### config.mk
export PLATFORM = ihp-sg13g2
export DESIGN_NAME = fg_prog_sequencer
export DESIGN_NICKNAME = d
export VERILOG_FILES = /design/src/rtl/fg_prog_sequencer.sv
export SDC_FILE = /design/constraint.sdc
export NUM_CORES = 1
export LEC_CHECK = 0
export BUFFER_PORTS_ARGS = -buffer_cell sg13g2_buf_2
export CAP_MARGIN = 40
export CORE_MARGIN = 22
export CORE_UTILIZATION = 53
export DETAILED_ROUTE_END_ITERATION = 16
export GPL_TIMING_DRIVEN = 0
export PLACE_DENSITY = 0.84
export SLEW_MARGIN = 20
export SYNTH_ARGS = -nofsm -noshare
export SYNTH_HDL_FRONTEND = slang
export SYNTH_SLANG_ARGS = --single-unit
### constraint.sdc
create_clock -name clk -period 1.3 [get_ports clk]
set_clock_uncertainty 0.05 [all_clocks]
set_input_delay 0.195 -clock clk [delete_from_list [all_inputs] [get_ports clk]]
set_output_delay 0.195 -clock clk [all_outputs]
set_load 0.01 [all_outputs]
### src/rtl/fg_prog_sequencer.sv
// Floating-gate programming sequencer: scans a {row,col} address into the island mux chain,
// latches it, settles, then issues a timed inject/tunnel pulse train. Optional: FG_PROG_VERIFY_EN.
module fg_prog_sequencer #(
    parameter int ROW_W      = 3,
    parameter int COL_W      = 5,
    parameter int NUM_ROWS   = 5,
    parameter int NUM_COLS   = 26,
    parameter int SETTLE_CYC = 8,
    parameter int PULSE_CYC  = 100,
    parameter int GAP_CYC    = 20
) (
    input  logic             clk,
    input  logic             rst,
    input  logic             cmd_valid,
    output logic             cmd_ready,
    input  logic [ROW_W-1:0] cmd_row,
    input  logic [COL_W-1:0] cmd_col,
    input  logic             cmd_op,
    input  logic [7:0]       cmd_pulses,
    input  logic             abort,
`ifdef FG_PROG_VERIFY_EN
    input  logic             meas_pass,
`endif
    output logic             sh_clk,
    output logic             sh_data,
    output logic             sh_latch,
    output logic             mux_en,
    output logic             prog_inj,
    output logic             prog_tun,
    output logic             rsp_valid,
    output logic             rsp_err,
    output logic             rsp_abort,
    output logic [7:0]       rsp_count
);

    localparam int ADDR_W  = ROW_W + COL_W;
    localparam int MAX_SP  = (SETTLE_CYC > PULSE_CYC) ? SETTLE_CYC : PULSE_CYC;
    localparam int MAX_CYC = (MAX_SP > GAP_CYC) ? MAX_SP : GAP_CYC;
    localparam int TIMER_W = $clog2(MAX_CYC) + 1;
    localparam int STEP_W  = $clog2(2 * ADDR_W);

    localparam logic [STEP_W-1:0]  STEP_LAST   = STEP_W'(2 * ADDR_W - 1);
    localparam logic [TIMER_W-1:0] SETTLE_LOAD = TIMER_W'(SETTLE_CYC - 1);
    localparam logic [TIMER_W-1:0] PULSE_LOAD  = TIMER_W'(PULSE_CYC - 1);
    localparam logic [TIMER_W-1:0] GAP_LOAD    = TIMER_W'(GAP_CYC - 1);

    typedef enum logic [2:0] {
        IDLE,
        SHIFT,
        LATCH,
        SETTLE,
        PULSE,
        GAP,
        DONE
    } state_t;

    state_t              state_reg;
    logic [TIMER_W-1:0]  timer_reg;
    logic [STEP_W-1:0]   step_reg;
    logic [ADDR_W-1:0]   word_reg;
    logic                op_reg;
    logic [7:0]          pulses_reg;
    logic [7:0]          issued_reg;
    logic                addr_bad;
    logic                verify_stop;

    assign addr_bad = (int'(cmd_row) >= NUM_ROWS) || (int'(cmd_col) >= NUM_COLS);

`ifdef FG_PROG_VERIFY_EN
    assign verify_stop = meas_pass;
`else
    assign verify_stop = 1'b0;
`endif

    always_ff @(posedge clk) begin
        if (rst) begin
            state_reg  <= IDLE;
            cmd_ready  <= 1'b1;
            sh_clk     <= 1'b0;
            sh_data    <= 1'b0;
            sh_latch   <= 1'b0;
            mux_en     <= 1'b0;
            prog_inj   <= 1'b0;
            prog_tun   <= 1'b0;
            rsp_valid  <= 1'b0;
            rsp_err    <= 1'b0;
            rsp_abort  <= 1'b0;
            rsp_count  <= 8'd0;
            timer_reg  <= '0;
            step_reg   <= '0;
            word_reg   <= '0;
            op_reg     <= 1'b0;
            pulses_reg <= 8'd0;
            issued_reg <= 8'd0;
        end else begin
            rsp_valid <= 1'b0;
            sh_latch  <= 1'b0;
            case (state_reg)
                IDLE: begin
                    if (cmd_valid) begin
                        cmd_ready  <= 1'b0;
                        op_reg     <= cmd_op;
                        pulses_reg <= cmd_pulses;
                        issued_reg <= 8'd0;
                        word_reg   <= {cmd_row, cmd_col};
                        rsp_abort  <= 1'b0;
                        rsp_count  <= 8'd0;
                        if (addr_bad) begin
                            state_reg <= DONE;
                            rsp_valid <= 1'b1;
                            rsp_err   <= 1'b1;
                        end else begin
                            state_reg <= SHIFT;
                            rsp_err   <= 1'b0;
                            step_reg  <= '0;
                            sh_clk    <= 1'b0;
                            sh_data   <= cmd_row[ROW_W-1];
                        end
                    end
                end
                DONE: begin
                    state_reg <= IDLE;
                    cmd_ready <= 1'b1;
                    rsp_err   <= 1'b0;
                    rsp_abort <= 1'b0;
                    rsp_count <= 8'd0;
                end
                default: begin
                    // abort outranks every natural transition, including the end of a pulse or gap
                    if (abort) begin
                        state_reg <= DONE;
                        rsp_valid <= 1'b1;
                        rsp_abort <= 1'b1;
                        rsp_count <= issued_reg;
                        sh_clk    <= 1'b0;
                        sh_data   <= 1'b0;
                        mux_en    <= 1'b0;
                        prog_inj  <= 1'b0;
                        prog_tun  <= 1'b0;
                    end else begin
                        case (state_reg)
                            SHIFT: begin
                                step_reg <= step_reg + 1'b1;
                                if (!step_reg[0]) begin
                                    sh_clk <= 1'b1;
                                end else begin
                                    sh_clk <= 1'b0;
                                    if (step_reg == STEP_LAST) begin
                                        state_reg <= LATCH;
                                        sh_latch  <= 1'b1;
                                    end else begin
                                        sh_data  <= word_reg[ADDR_W-2];
                                        word_reg <= word_reg << 1;
                                    end
                                end
                            end
                            LATCH: begin
                                state_reg <= SETTLE;
                                sh_data   <= 1'b0;
                                mux_en    <= 1'b1;
                                timer_reg <= SETTLE_LOAD;
                            end
                            SETTLE: begin
                                if (timer_reg != '0) begin
                                    timer_reg <= timer_reg - 1'b1;
                                end else if (pulses_reg == 8'd0) begin
                                    state_reg <= DONE;
                                    rsp_valid <= 1'b1;
                                    rsp_count <= issued_reg;
                                    mux_en    <= 1'b0;
                                end else begin
                                    state_reg <= PULSE;
                                    prog_inj  <= ~op_reg;
                                    prog_tun  <= op_reg;
                                    timer_reg <= PULSE_LOAD;
                                end
                            end
                            PULSE: begin
                                if (timer_reg != '0) begin
                                    timer_reg <= timer_reg - 1'b1;
                                end else begin
                                    state_reg  <= GAP;
                                    prog_inj   <= 1'b0;
                                    prog_tun   <= 1'b0;
                                    issued_reg <= issued_reg + 8'd1;
                                    timer_reg  <= GAP_LOAD;
                                end
                            end
                            GAP: begin
                                if (timer_reg != '0) begin
                                    timer_reg <= timer_reg - 1'b1;
                                end else if ((issued_reg == pulses_reg) || verify_stop) begin
                                    state_reg <= DONE;
                                    rsp_valid <= 1'b1;
                                    rsp_count <= issued_reg;
                                    mux_en    <= 1'b0;
                                end else begin
                                    state_reg <= PULSE;
                                    prog_inj  <= ~op_reg;
                                    prog_tun  <= op_reg;
                                    timer_reg <= PULSE_LOAD;
                                end
                            end
                            default: ;
                        endcase
                    end
                end
            endcase
        end
    end

endmodule

### ihp-sg13g2_excerpts/config.mk
# Excerpt of ihp-sg13g2/config.mk
# The design's config.mk overrides what is set with ?=.
export DONT_USE_CELLS += \
sg13g2_lgcp_1 \
sg13g2_sighold \
sg13g2_slgcp_1 \
sg13g2_dfrbp_2
export IO_PLACER_V ?= Metal2
export IO_PLACER_H ?= Metal3
export CORE_MARGIN ?= 17.5
export PLACE_DENSITY ?= 0.65
export MIN_ROUTING_LAYER    ?= Metal2
export MAX_ROUTING_LAYER    ?= Metal5
### ihp-sg13g2_excerpts/tech.lef
# Excerpt of ihp-sg13g2/lef/sg13g2_tech.lef
LAYER Metal1
  TYPE ROUTING ;
  DIRECTION HORIZONTAL ;
  PITCH 0.42 ;
  WIDTH 0.16 ;
END Metal1
LAYER Metal2
  TYPE ROUTING ;
  DIRECTION VERTICAL ;
  PITCH 0.48 ;
  WIDTH 0.20 ;
END Metal2
LAYER Metal3
  TYPE ROUTING ;
  DIRECTION HORIZONTAL ;
  PITCH 0.42 ;
  WIDTH 0.20 ;
END Metal3
LAYER Metal4
  TYPE ROUTING ;
  DIRECTION VERTICAL ;
  PITCH 0.48 ;
  WIDTH 0.20 ;
END Metal4
LAYER Metal5
  TYPE ROUTING ;
  DIRECTION HORIZONTAL ;
  PITCH 0.42 ;
  WIDTH 0.20 ;
END Metal5
# Excerpt of ihp-sg13g2/lef/sg13g2_stdcell.lef
SITE CoreSite
  CLASS CORE ;
  SIZE 0.48 BY 3.78 ;
END CoreSite
### ihp-sg13g2_excerpts/setRC.tcl
# Excerpt of ihp-sg13g2/setRC.tcl
# kohm/um and pF/um, for estimates until the routed wires are extracted.
set_layer_rc -layer Metal2 -resistance 2.53519E-03 -capacitance 1.69121E-04
set_layer_rc -layer Metal3 -resistance 1.54329E-03 -capacitance 1.82832E-04
set_layer_rc -layer Metal4 -resistance 6.31424E-04 -capacitance 1.66454E-04
set_layer_rc -layer Metal5 -resistance 6.84051E-04 -capacitance 8.57431E-05
set_wire_rc -signal -resistance 2.07259E-03 -capacitance 1.73072E-04
set_wire_rc -clock -resistance 2.48603E-03 -capacitance 1.44812E-04
### ihp-sg13g2_excerpts/cells.lib
/* Parts of the Liberty data used for synthesis and timing (excerpt, values as in the source). It
   holds, for a selection of cell families, the type with the most total area after synthesis of run
   1. It also covers part of the worst setup path after synthesis of run 1. Delay tables are given
   for some arcs of that path, cut to the rows and columns near its slews and loads. Of an arc's
   conditions, only those that set its delay on the path are kept. The other tables are samples, cut
   to their first index points. Everything else is left out. */
/* ihp-sg13g2/lib/sg13g2_stdcell_typ_1p20V_25C.lib */
library (sg13g2_stdcell_typ_1p20V_25C) {
  delay_model : table_lookup;
  capacitive_load_unit (1,pf);
  leakage_power_unit : "1pW";
  time_unit : "1ns";
  voltage_unit : "1V";
  input_threshold_pct_fall : 50;
  input_threshold_pct_rise : 50;
  nom_temperature : 25;
  nom_voltage : 1.2;
  output_threshold_pct_fall : 50;
  output_threshold_pct_rise : 50;
  slew_lower_threshold_pct_fall : 20;
  slew_lower_threshold_pct_rise : 20;
  slew_upper_threshold_pct_fall : 80;
  slew_upper_threshold_pct_rise : 80;
  operating_conditions (sg13g2_stdcell_typ_1p20V_25C) {
    process : 1;
    temperature : 25;
    voltage : 1.2;
  }
  power_lut_template (POWER_7x7ds1) {
    variable_1 : input_transition_time;
    variable_2 : total_output_net_capacitance;
  }
  lu_table_template (TIMING_DELAY_7x7ds1) {
    variable_1 : input_net_transition;
    variable_2 : total_output_net_capacitance;
  }
  power_lut_template (passive_POWER_7x1ds1) {
    variable_1 : input_transition_time;
  }
  cell (sg13g2_a21oi_1) {
    area : 9.072;
    cell_leakage_power : 114.477;
    pin (Y) {
      direction : "output";
      function : "!((A1*A2)+B1)";
      internal_power () {
        related_pin : "B1";
        rise_power (POWER_7x7ds1) {
          index_1 ("0.0186, 0.0966, 0.174");
          index_2 ("0.001, 0.0234, 0.039");
          values ( \
            "0.00220478, 0.00264468, 0.0026041", \
            "0.00214634, 0.00240001, 0.00244723", \
            "0.00229774, 0.00232475, 0.00238325" \
          );
        }
      }
    }
    pin (A1) {
      direction : "input";
      capacitance : 0.00301392;
    }
    pin (A2) {
      direction : "input";
      capacitance : 0.00304949;
    }
    pin (B1) {
      direction : "input";
      capacitance : 0.00287829;
    }
  }
  cell (sg13g2_a22oi_1) {
    area : 10.8486;
    pin (Y) {
      direction : "output";
      function : "!((A1*A2)+(B1*B2))";
      timing () {
        related_pin : "B2";
        timing_sense : negative_unate;
        timing_type : combinational;
        when : "(A1 * !A2)";
        cell_rise (TIMING_DELAY_7x7ds1) {
          index_1 ("0.174, 0.3294");
          index_2 ("0.001, 0.0234");
          values ( \
            "0.0944001, 0.250369", \
            "0.118289, 0.310258" \
          );
        }
      }
    }
    pin (A1) {
      direction : "input";
      capacitance : 0.00310361;
    }
    pin (A2) {
      direction : "input";
      capacitance : 0.00309569;
    }
    pin (B1) {
      direction : "input";
      capacitance : 0.00303787;
    }
    pin (B2) {
      direction : "input";
      capacitance : 0.00301539;
    }
  }
  cell (sg13g2_buf_8) {
    area : 23.5872;
    pin (X) {
      direction : "output";
      function : "A";
      timing () {
        related_pin : "A";
        timing_sense : positive_unate;
        timing_type : combinational;
        cell_rise (TIMING_DELAY_7x7ds1) {
          index_1 ("0.174, 0.3294, 0.6408");
          index_2 ("0.001, 0.1872");
          values ( \
            "0.118276, 0.194256", \
            "0.153844, 0.234287", \
            "0.202884, 0.292883" \
          );
        }
      }
    }
    pin (A) {
      direction : "input";
      capacitance : 0.00856578;
    }
  }
  cell (sg13g2_dfrbpq_1) {
    area : 48.9888;
    cell_leakage_power : 510.516;
    pin (Q) {
      direction : "output";
      function : "IQ";
      timing () {
        related_pin : "CLK";
        timing_sense : non_unate;
        timing_type : rising_edge;
        cell_fall (TIMING_DELAY_7x7ds1) {
          index_1 ("0.0186, 0.0966");
          index_2 ("0.0234, 0.039");
          values ( \
            "0.209118, 0.243731", \
            "0.246853, 0.281603" \
          );
        }
      }
    }
    pin (CLK) {
      direction : "input";
      capacitance : 0.00276968;
      internal_power () {
        rise_power (passive_POWER_7x1ds1) {
          index_1 ("0.0186, 0.0966, 0.174");
          values ( \
            "0.0110468, 0.0106605, 0.0106869" \
          );
        }
      }
    }
    pin (D) {
      direction : "input";
      capacitance : 0.00141962;
    }
    pin (RESET_B) {
      direction : "input";
      capacitance : 0.00508666;
    }
    ff (IQ,IQN) {
      clear : "RESET_B'";
      clocked_on : "CLK";
      next_state : "D";
    }
  }
  cell (sg13g2_mux2_1) {
    area : 18.144;
    cell_leakage_power : 246.339;
    pin (X) {
      direction : "output";
      function : "(!S*A0)+(S*A1)";
    }
    pin (A0) {
      direction : "input";
      capacitance : 0.00278055;
    }
    pin (A1) {
      direction : "input";
      capacitance : 0.00288461;
    }
    pin (S) {
      direction : "input";
      capacitance : 0.00505031;
    }
  }
  cell (sg13g2_nand4_1) {
    area : 10.8864;
    pin (Y) {
      direction : "output";
      function : "!(A*B*C*D)";
      timing () {
        related_pin : "B";
        timing_sense : negative_unate;
        timing_type : combinational;
        cell_fall (TIMING_DELAY_7x7ds1) {
          index_1 ("0.0186, 0.0966, 0.174");
          index_2 ("0.001, 0.0234, 0.039");
          values ( \
            "0.0712232, 0.249198, 0.371532", \
            "0.0971045, 0.281225, 0.404159", \
            "0.115536, 0.311595, 0.435433" \
          );
        }
      }
    }
    pin (A) {
      direction : "input";
      capacitance : 0.00287103;
    }
    pin (B) {
      direction : "input";
      capacitance : 0.00301034;
    }
    pin (C) {
      direction : "input";
      capacitance : 0.00302907;
    }
    pin (D) {
      direction : "input";
      capacitance : 0.00299934;
    }
  }
  cell (sg13g2_nor2_2) {
    area : 10.8864;
    pin (Y) {
      direction : "output";
      function : "!(A+B)";
      timing () {
        related_pin : "B";
        timing_sense : negative_unate;
        timing_type : combinational;
        cell_fall (TIMING_DELAY_7x7ds1) {
          index_1 ("0.0186, 0.0966, 0.174");
          index_2 ("0.001, 0.0234, 0.039");
          values ( \
            "0.0197571, 0.0476104, 0.0650549", \
            "0.0386333, 0.0870498, 0.10944", \
            "0.0485818, 0.112864, 0.141504" \
          );
        }
      }
    }
    pin (A) {
      direction : "input";
      capacitance : 0.00580332;
    }
    pin (B) {
      direction : "input";
      capacitance : 0.00560432;
    }
  }
}
[Yosys cells after proc, flatten, opt, wreduce, memory -nomap -nowiden]
Index checks and enable logic that the tools add are counted.
Cells by class
  $lt $le $gt $ge: 2
  add/subtract/negate cells: 3
  mux-type cells: 89
  reductions and logical operators: 31
  bitwise operators: 6
  equality and inequality tests: 31
Operator list (count)
  8-bit two-way mux: 14
  8-bit one-hot mux with 2 select lines: 3
  1-bit two-way mux: 37
  7-bit two-way mux: 5
  8-bit one-hot mux with 4 select lines: 1
  3-bit != test, second input constant: 9
  5-bit != test, second input constant: 5
  3-bit two-way mux: 8
  6-bit AND reduction: 4
  4-bit two-way mux: 4
  1-bit one-hot mux with 2 select lines: 8
  4-bit nonzero test: 4
  8-bit nonzero test: 2
  3-bit one-hot mux with 5 select lines: 1
  5-bit AND reduction: 3
  7-bit one-hot mux with 2 select lines: 1
  7-bit AND reduction: 2
  5-bit by 3-bit != test with 1-bit output, second input constant: 2
  3-bit == test, second input constant: 3
  1-bit one-hot mux with 3 select lines: 3
  8-bit by 1-bit adder with 8-bit output, second input constant: 1
  8-bit == test: 1
  8-bit zero test: 1
  4-bit != test, second input constant: 2
  other kinds (22): 38
Word-level totals
  flip-flop bits (word level): 57

[Depth between registers and ports, before layout]
Gate-level depths: netlist of run 1.
  depth in word-level cells: 6
  gate-level depth with buffers: 9
  gate-level depth less buffers: 6

[Worst setup path after synthesis of run 1]
No wires, ideal clock.
  path type: register -> register
  start: register issued_reg[0]
  end: register timer_reg[1]
  slack: -90 ps
  stages on the path, launching flop included: 8
  data required time: 1112 ps
  data arrival time: 1202 ps
  cells stage by stage: dfrbpq_1 > xor2_1 > nor4_2 > nand4_1 > a22oi_1 > buf_8 > nor2_2 > a221oi_1
Between the ends
  cells in the longest elaborated chain, start to end: 3
Ends and longest elaborated chain
  start, declared: RTL line 63  | logic [7:0] issued_reg;
  start signal, assigned: RTL line 185  | issued_reg <= issued_reg + 8'd1;
  8-bit == test: RTL line 192  | end else if ((issued_reg == pulses_reg) || verify_stop) begin
  3-bit != test (no source line)
  5-bit AND reduction (no source line)
  end signal, assigned: RTL line 165  | timer_reg <= timer_reg - 1'b1;
  end signal, assigned: RTL line 180  | timer_reg <= timer_reg - 1'b1;
  end signal, assigned: RTL line 191  | timer_reg <= timer_reg - 1'b1;
  end, declared: RTL line 58  | logic [TIMER_W-1:0] timer_reg;
Every way passes these cells.
A chain may end at the register's enable or synchronous reset.

[Worst setup path after layout of run 1]
  start: register pulses_reg[3]
  end: register timer_reg[7]
Between the ends
  cells in the longest elaborated chain, start to end: 3
  elaborated cells between the ends (all ways): 5
Ends and longest elaborated chain
  start, declared: RTL line 62  | logic [7:0] pulses_reg;
  start signal, assigned: RTL line 103  | pulses_reg <= cmd_pulses;
  8-bit == test / 8-bit zero test (equally long branches): RTL line 192, 166
  3-bit != test (no source line)
  5-bit AND reduction (no source line) *
Every way passes the cells marked *; elsewhere a longest branch is shown, timed or not.

[Cells and area after synthesis of run 1, for the excerpt's cell types]
Instances and area
  dfrbpq_1: count 57, area 2792.4 sq um
  a21oi_1: count 35, area 317.5 sq um
  mux2_1: count 17, area 308.4 sq um
  nand4_1: count 8, area 87.1 sq um
  a22oi_1: count 7, area 75.9 sq um
  buf_8: count 2, area 47.2 sq um
  nor2_2: count 2, area 21.8 sq um
  other types (26): count 260, area 2391.4 sq um
  all cells: count 388, area 6041.7 sq um

[Cell delays on the worst setup path before layout of run 1]
No wires, ideal clock.
Start of the path
  path type: register -> register
  launch clock arrival: 0.0000 ns
Arc by arc
  dfrbpq_1: arc CLK->Q, edge in and out rise->fall, slew at the input 0.0000 ns, fanout 8, load 0.0253 pF, arc delay 0.2042 ns
  xor2_1: arc A->X, edge in and out fall->fall, slew at the input 0.0842 ns, fanout 1, load 0.0057 pF, arc delay 0.1252 ns
  nor4_2: arc B->Y, edge in and out fall->rise, slew at the input 0.0631 ns, fanout 2, load 0.0060 pF, arc delay 0.1512 ns
  nand4_1: arc B->Y, edge in and out rise->fall, slew at the input 0.1157 ns, fanout 5, load 0.0144 pF, arc delay 0.2132 ns
  a22oi_1: arc B2->Y, edge in and out fall->rise, slew at the input 0.1954 ns, fanout 4, load 0.0189 pF, arc delay 0.2263 ns
  buf_8: arc A->X, edge in and out rise->rise, slew at the input 0.2048 ns, fanout 10, load 0.0323 pF, arc delay 0.1382 ns
  nor2_2: arc B->Y, edge in and out rise->fall, slew at the input 0.0378 ns, fanout 1, load 0.0030 pF, arc delay 0.0273 ns
  a221oi_1: arc A1->Y, edge in and out fall->rise, slew at the input 0.0334 ns, fanout 1, load 0.0014 pF, arc delay 0.1158 ns
End of the path
  data arrival time: 1.2015 ns
  data required time: 1.1120 ns
  slack: -0.0895 ns

==> impl_metrics.yaml, run 1 <==
status:
  status: "finished, violations left"
  violations: "fanout limit, setup timing"
logic_synthesis:
  synth_largest_area_cell: "dfrbpq_1"
  synth_compound_area_frac: 0.136
  synth_comb_area_leader: "simple AND/OR/NAND/NOR gates"
  synthSimpleGateAreaFrac: 0.270
  ys_seq_area_frac: 0.462
  synth_ff_type: "dfrbpq_1"
  synth_area_mm2: 0.00604
  synth-seq-cells: 57
  synth_cell_types: 33
  muxShareOfSynthArea: 0.0511
  synth_top_area_frac: 0.462
  synthXorXnorAreaFrac: 0.0336
  ys_top_cells_by_area: "dfrbpq_1 (46%), a21oi_1 (5.3%), mux2_1 (5.1%)"
  yosys_warnings: 1
  syn_inst: 388
  avgSynthCellArea_um2: 15.6
timing:
  fin_crit_ps: 1550
  fin_setup_tns_ps: -5680
  setup_viol: 46
  finalHoldViolCount: 0
  fin_crit_sh: 1.19
  rsz0062_at_grt: "yes"
  max_slew_margin: 0.883
  drv_fanout: 1
  worstMarginPinSlew_ps: 294
  worst_slack_ps: -247
  drv_slew: 0
  timing.fmax_ghz: 0.646
floorplan:
  die_x_um: 151
  core_mm2: 0.0113
  start_util: 0.536
  nWellTaps: 0
  io_pins: 39
  die-area_mm2: 0.0227
  die_height_um: 151
  row_count: 28
placed_design:
  io_buffers: 37
  dpl.hpwl_um: 9790
  gp_congestion: 0.504
  dp.cells: 500
  post_dp_cell_area_mm2: 0.00693
clock_tree:
  cts.sinks: 57
  h-tree-depth: 4
  cts_buffer_depth: 2
  insertion_delay_ps: 330
  cts_buffers: 17
  clk_pin_slew_ps: 30
  clockRootBuffer: "buf_4"
  cts_tree: "built"
worst_setup_path:
  r2r_end: "timer_reg[7]$_SDFFE_PP0P_"
  cp.depth: 9
  regToRegSetupSlack_ps: -250
  reg2reg_from: "pulses_reg[3]$_SDFFE_PP0P_"
  path_cells: "xor2_1 > nor4_2 > nand4_1 > a22oi_1 > buf_8 > buf_16 > buf_1 > a21oi_2 > nor3_2"
  arrival_ps: 1700
  slowest_stage: "nor4_2"
  critPathBufInv: 3
  cp_data_required_time_ps: 1450
  cp_top_family: "simple AND/OR/NAND/NOR gates"
  endpoint_kind: "register"
  critPathKind: "register to register"
  cpPeakStageDelay_ps: 220
  critPathLaunchType: "register"
  r2r_cells: 9
  crit_fanout: 8
route:
  drtAntennaViolNets: 0
  drc: 0
  wirelength_um: 16800
  vias: 3873
  drt_iter0_markers: 451
  vias_per_cell: 6.41
  dr.pass1.iters: 5
  drt-wirelength-per-cell_um: 27.8
cells_and_area:
  area_growth_pct: 44.3
  layout_common_cells: "buf_1 (74), tiehi (57), buf_2 (54), dfrbpq_1 (37), nor2_1 (32)"
  multiInputGateArea_mm2: 0.00323
  num-fill-cells: 431
  seqCellArea_mm2: 0.00283
  diodes: 0
  design_area_mm2: 0.00872
  layout_commonest_cell: "buf_1"
  drive_above_1_share: 0.286
  fin_nets: 613
  stdcell_count: 604
power:
  swShare: 0.322
  clkPwrFrac: 0.184
  p_switching_uw: 2760
  p_per_area_mw_per_mm2: 983
  cellLeakagePower_uw: 0.236
  comb_power_share: 0.469
  power.share.sequential: 0.347
  internal_power_uw: 5810
  ir_drop_mv: 13.2
hold_path:
  hold_path.class: "input port to register"
  holdPathEnd: "word_reg[0]$_SDFFE_PP0P_"
  whs_path_depth: 3
  worstHoldStart: "cmd_col[0]"
global_route:
  grt_start_max_net_pins: 17
  grt_pass1_wl_um: 22100
  antenna_found_initial: 0
  overflow: 0
  grt_pass1_vias: 3438
  grtUsageTotal: 0.0893
job:
  drv_cap: 0
==> metal layers <==
metal | share of wire | routed length (µm) | GRT usage | vias up
Metal5 | 0.0020 | 34 | 0 | -
Metal3 | 0.35 | 5850 | 0.118 | 330
Metal1 | - | - | - | 1767
Metal2 | 0.52 | 8800 | 0.248 | 1765
Metal4 | 0.12 | 2090 | 0.00880 | 11
==> area by class of cell <==
type / instances / share of cell area
Multi-Input combinational cell: 294 / 0.370
Clock inverter: 7 / 0.00437
Clock buffer: 24 / 0.0508
Tie cell: 57 / 0.0475
Inverter: 14 / 0.00895
Sequential cell: 57 / 0.324
Buffer: 17 / 0.0258
Timing Repair Buffer: 134 / 0.168
==> what timing repair did <==
| item | CTS | global route |
|---|---|---|
| setup buffers | 38 | 33 |
| endpoints found under the hold margin | 9 | 0 |
| pin swaps | 23 | 42 |
| hold buffers | 9 | 0 |
| gates resized for setup | 58 | 67 |
| endpoints found under the setup margin | 54 | 54 |
==> synthesized netlist by cell type, types with 9 or more instances <==
master and number:
nor2_1 41, nand2_1 37, inv_1 14, dfrbpq_1 57
and2_1 19, nor3_1 22, a21oi_1 35, nor2b_1 9
o21ai_1 29, xor2_1 12, buf_1 16, mux2_1 17
==> cell families after synthesis <==
logic type             count (synthesis)
AND/OR/NAND/NOR                      180
AO/OA/AOI/OAI                         83
flip-flops                            57
buffers and inverters                 36
multiplexers                          17
XOR/XNOR                              14
other                                  1
==> how the worst max path moves through the flow <==
stage,start,end
after floorplan,issued_reg[2]$_SDFFE_PP0P_,timer_reg[1]$_SDFFE_PP0P_
after CTS,state_reg[1]$_SDFFE_PP0P_,timer_reg[1]$_SDFFE_PP0P_
after global routing,issued_reg[4]$_SDFFE_PP0P_,timer_reg[1]$_SDFFE_PP0P_
after global placement,timer_reg[7]$_SDFFE_PP0P_,rsp_count[4]$_SDFFE_PP0P_
after detailed placement,state_reg[1]$_SDFFE_PP0P_,pulses_reg[1]$_SDFFE_PP0P_
final,pulses_reg[3]$_SDFFE_PP0P_,timer_reg[7]$_SDFFE_PP0P_
==> per-stage QoR <==
stage | total power, µW | hold WS, ps | utilization | setup WS, ps
floorplan | 4710 | 226 | - | -75.8
global placement | 5190 | 242 | 0.602 | -293
finish | 8570 | 13.0 | 0.773 | -247
detailed placement | 5380 | 243 | 0.615 | -533
CTS | 7550 | 3.47 | 0.716 | -119
global route | 8890 | 9.92 | 0.773 | -312
==> power by group through the flow <==
| stage | registers (µW) | logic [µW] | clock network, µW |
|---|---|---|---|
| 3_5_place_dp | 2950 | 2430 | 0 |
| 3_3_place_gp | 2930 | 2260 | 0 |
| 2_1_floorplan | 2920 | 1800 | 0 |
| 4_1_cts | 2930 | 3040 | 1580 |
| 6_report | 2970 | 4020 | 1580 |
| 5_1_grt | 2990 | 4220 | 1680 |
==> worst register-to-register path: cells and delay by family, from the launching register on <==
family / cells / stage delay [ps]
AND/OR/NAND/NOR: 3 / 520
buffers and inverters: 3 / 270
AO/OA/AOI/OAI: 2 / 250
flip-flops: 1 / 200
XOR/XNOR: 1 / 110
Note: power is estimated with default switching activity, not from simulation.
==> run 2, diff against run 1 <==
--- a/config.mk
+++ b/config.mk
@@ -7,7 +7,7 @@
 export LEC_CHECK = 0
 export BUFFER_PORTS_ARGS = -buffer_cell sg13g2_buf_2
 export CAP_MARGIN = 40
-export CORE_MARGIN = 22
+export CORE_MARGIN = 25
 export CORE_UTILIZATION = 53
 export DETAILED_ROUTE_END_ITERATION = 16
 export GPL_TIMING_DRIVEN = 0
==> impl_metrics.yaml, run 2 (synthesized netlist as in run 1, its figures left out) <==
route:
  vias: 3922
  vias_per_cell: 6.46
  drc: 0
  drt-wirelength-per-cell_um: 29.4
  wl_metal2_um: 8300
  wirelength_um: 17800
  drt_iter0_markers: 473
  wl_metal4_um: 2590
  drtAntennaViolNets: 0
  dr_wl_metal3_um: 6860
  dr.pass1.iters: 5
timing:
  worst_slack_ps: -229
  finalHoldViolCount: 0
  fin_crit_ps: 1530
  rsz0062_at_grt: "yes"
  drv_fanout: 1
  setup_viol: 55
  drv_slew: 0
  fin_crit_sh: 1.18
  worstMarginPinSlew_ps: 301
  timing.fmax_ghz: 0.654
  fin_setup_tns_ps: -7080
  max_slew_margin: 0.880
global_route:
  grt_pass1_vias: 3394
  grtUsageTotal: 0.0820
  antenna_found_initial: 0
  overflow: 0
  grt_pass1_wl_um: 22200
  grt_start_max_net_pins: 17
worst_setup_path:
  cp_data_required_time_ps: 1460
  arrival_ps: 1690
  crit_path_frequent_cell: "a221oi_1"
  r2r_cells: 9
  critPathKind: "register to register"
  slowest_stage: "dfrbpq_2"
  path_cells: "nor4_2 > buf_1 > nand2_2 > buf_8 > nor2_2 > a221oi_1 > a221oi_1 > buf_4 > mux2_1"
  regToRegSetupSlack_ps: -230
  endpoint_kind: "register"
  crit_fanout: 8
  cpPeakStageDelay_ps: 190
  critPathLaunchType: "register"
cells_and_area:
  layout_common_cells: "buf_1 (66), tiehi (57), buf_2 (56), buf_8 (40), dfrbpq_1 (35)"
  num-fill-cells: 368
  layout_commonest_cell: "buf_1"
  final_util: 0.819
  fin_nets: 618
  drive_above_1_share: 0.315
  diodes: 0
  area_growth_pct: 46.8
placed_design:
  gp_congestion: 0.505
  dpl.hpwl_um: 9580
  io_buffers: 37
  place_ws_ps: -556
status:
  violations: "fanout limit, setup timing"
  status: "finished, violations left"
floorplan:
  nWellTaps: 0
  core_mm2: 0.0108
  die_height_um: 157
  io_pins: 39
  row_count: 27
  die_x_um: 157
  die-area_mm2: 0.0246
  start_util: 0.558
clock_tree:
  h-tree-depth: 4
  insertion_delay_ps: 330
  cts_buffer_depth: 2
  cts_buffers: 17
  cts_tree: "built"
  clk_pin_slew_ps: 30
  clockRootBuffer: "buf_4"
  cts.sinks: 57
hold_path:
  whs_path_depth: 4
  hold_path.class: "input port to register"
power:
  cellLeakagePower_uw: 0.206
  p_total_uw: 8650
  p_per_area_mw_per_mm2: 975
  ir_drop_mv: 10.2
job:
  drv_cap: 0
[run 2: cell count changes in the layout (fill, tap and decap cells not counted), sizes merged]
cell | previous run | this run
buf | 166 | 168
dlygate4sd3 | 9 | 10
[run 2: final cells by class]
type                    count  area [µm²]  share of cell area
clock buffers              22         428              0.0483
clock inverters             7        38.1             0.00430
plain buffers              18         249              0.0280
multi-input cells         294        3260               0.368
repair buffers            138        1570               0.177
tie cells                  57         414              0.0467
inverters                  14        81.6             0.00921
flip-flops and latches     57        2830               0.319
[run 2: worst max-delay path: cells and delay by family, from the launching register on]
kind	cells	cell delay (ps)
mux	1	170
flops	1	190
simple gates	3	320
compound gates	2	240
buf+inv	3	430
[run 2: repair_timing]
action,CTS,global route
setup endpoints to repair,54,53
hold buffers,10,0
setup buffers,40,36
hold endpoints to repair,10,0
pin swaps,33,47
gates resized for setup,67,84
[run 2: per-layer routing]
metal	GRT usage	part of all wire
Metal2	0.217	0.47
Metal3	0.118	0.38
Metal4	0.00507	0.15
Metal5	0	0.0048
[run 2: where the power goes]
part | total [µW] | switching (µW) | internal [µW]
logic | 4140 | 2080 | 2060
clock network | 1540 | 559 | 985
registers | 2960 | 165 | 2800
[run 2: final timing paths]
kind / start / to
worst max-delay path: timer_reg[4]$_SDFFE_PP0P_ / rsp_count[3]$_SDFFE_PP0P_
worst min register to register: prog_tun$_SDFFE_PP0P_ / prog_tun$_SDFFE_PP0P_
worst max register to register: timer_reg[4]$_SDFFE_PP0P_ / rsp_count[3]$_SDFFE_PP0P_
worst min-delay path: abort / sh_latch$_SDFF_PP0_
[run 2: per-stage QoR]
stage	instances	area (µm²)	hold WS (ps)
6_report	607	8870	74.1
5_1_grt	607	8870	47.2
4_1_cts	575	8120	56.2
3_5_place_dp	500	6930	247
3_3_place_gp	481	6790	241
2_1_floorplan	444	6460	226
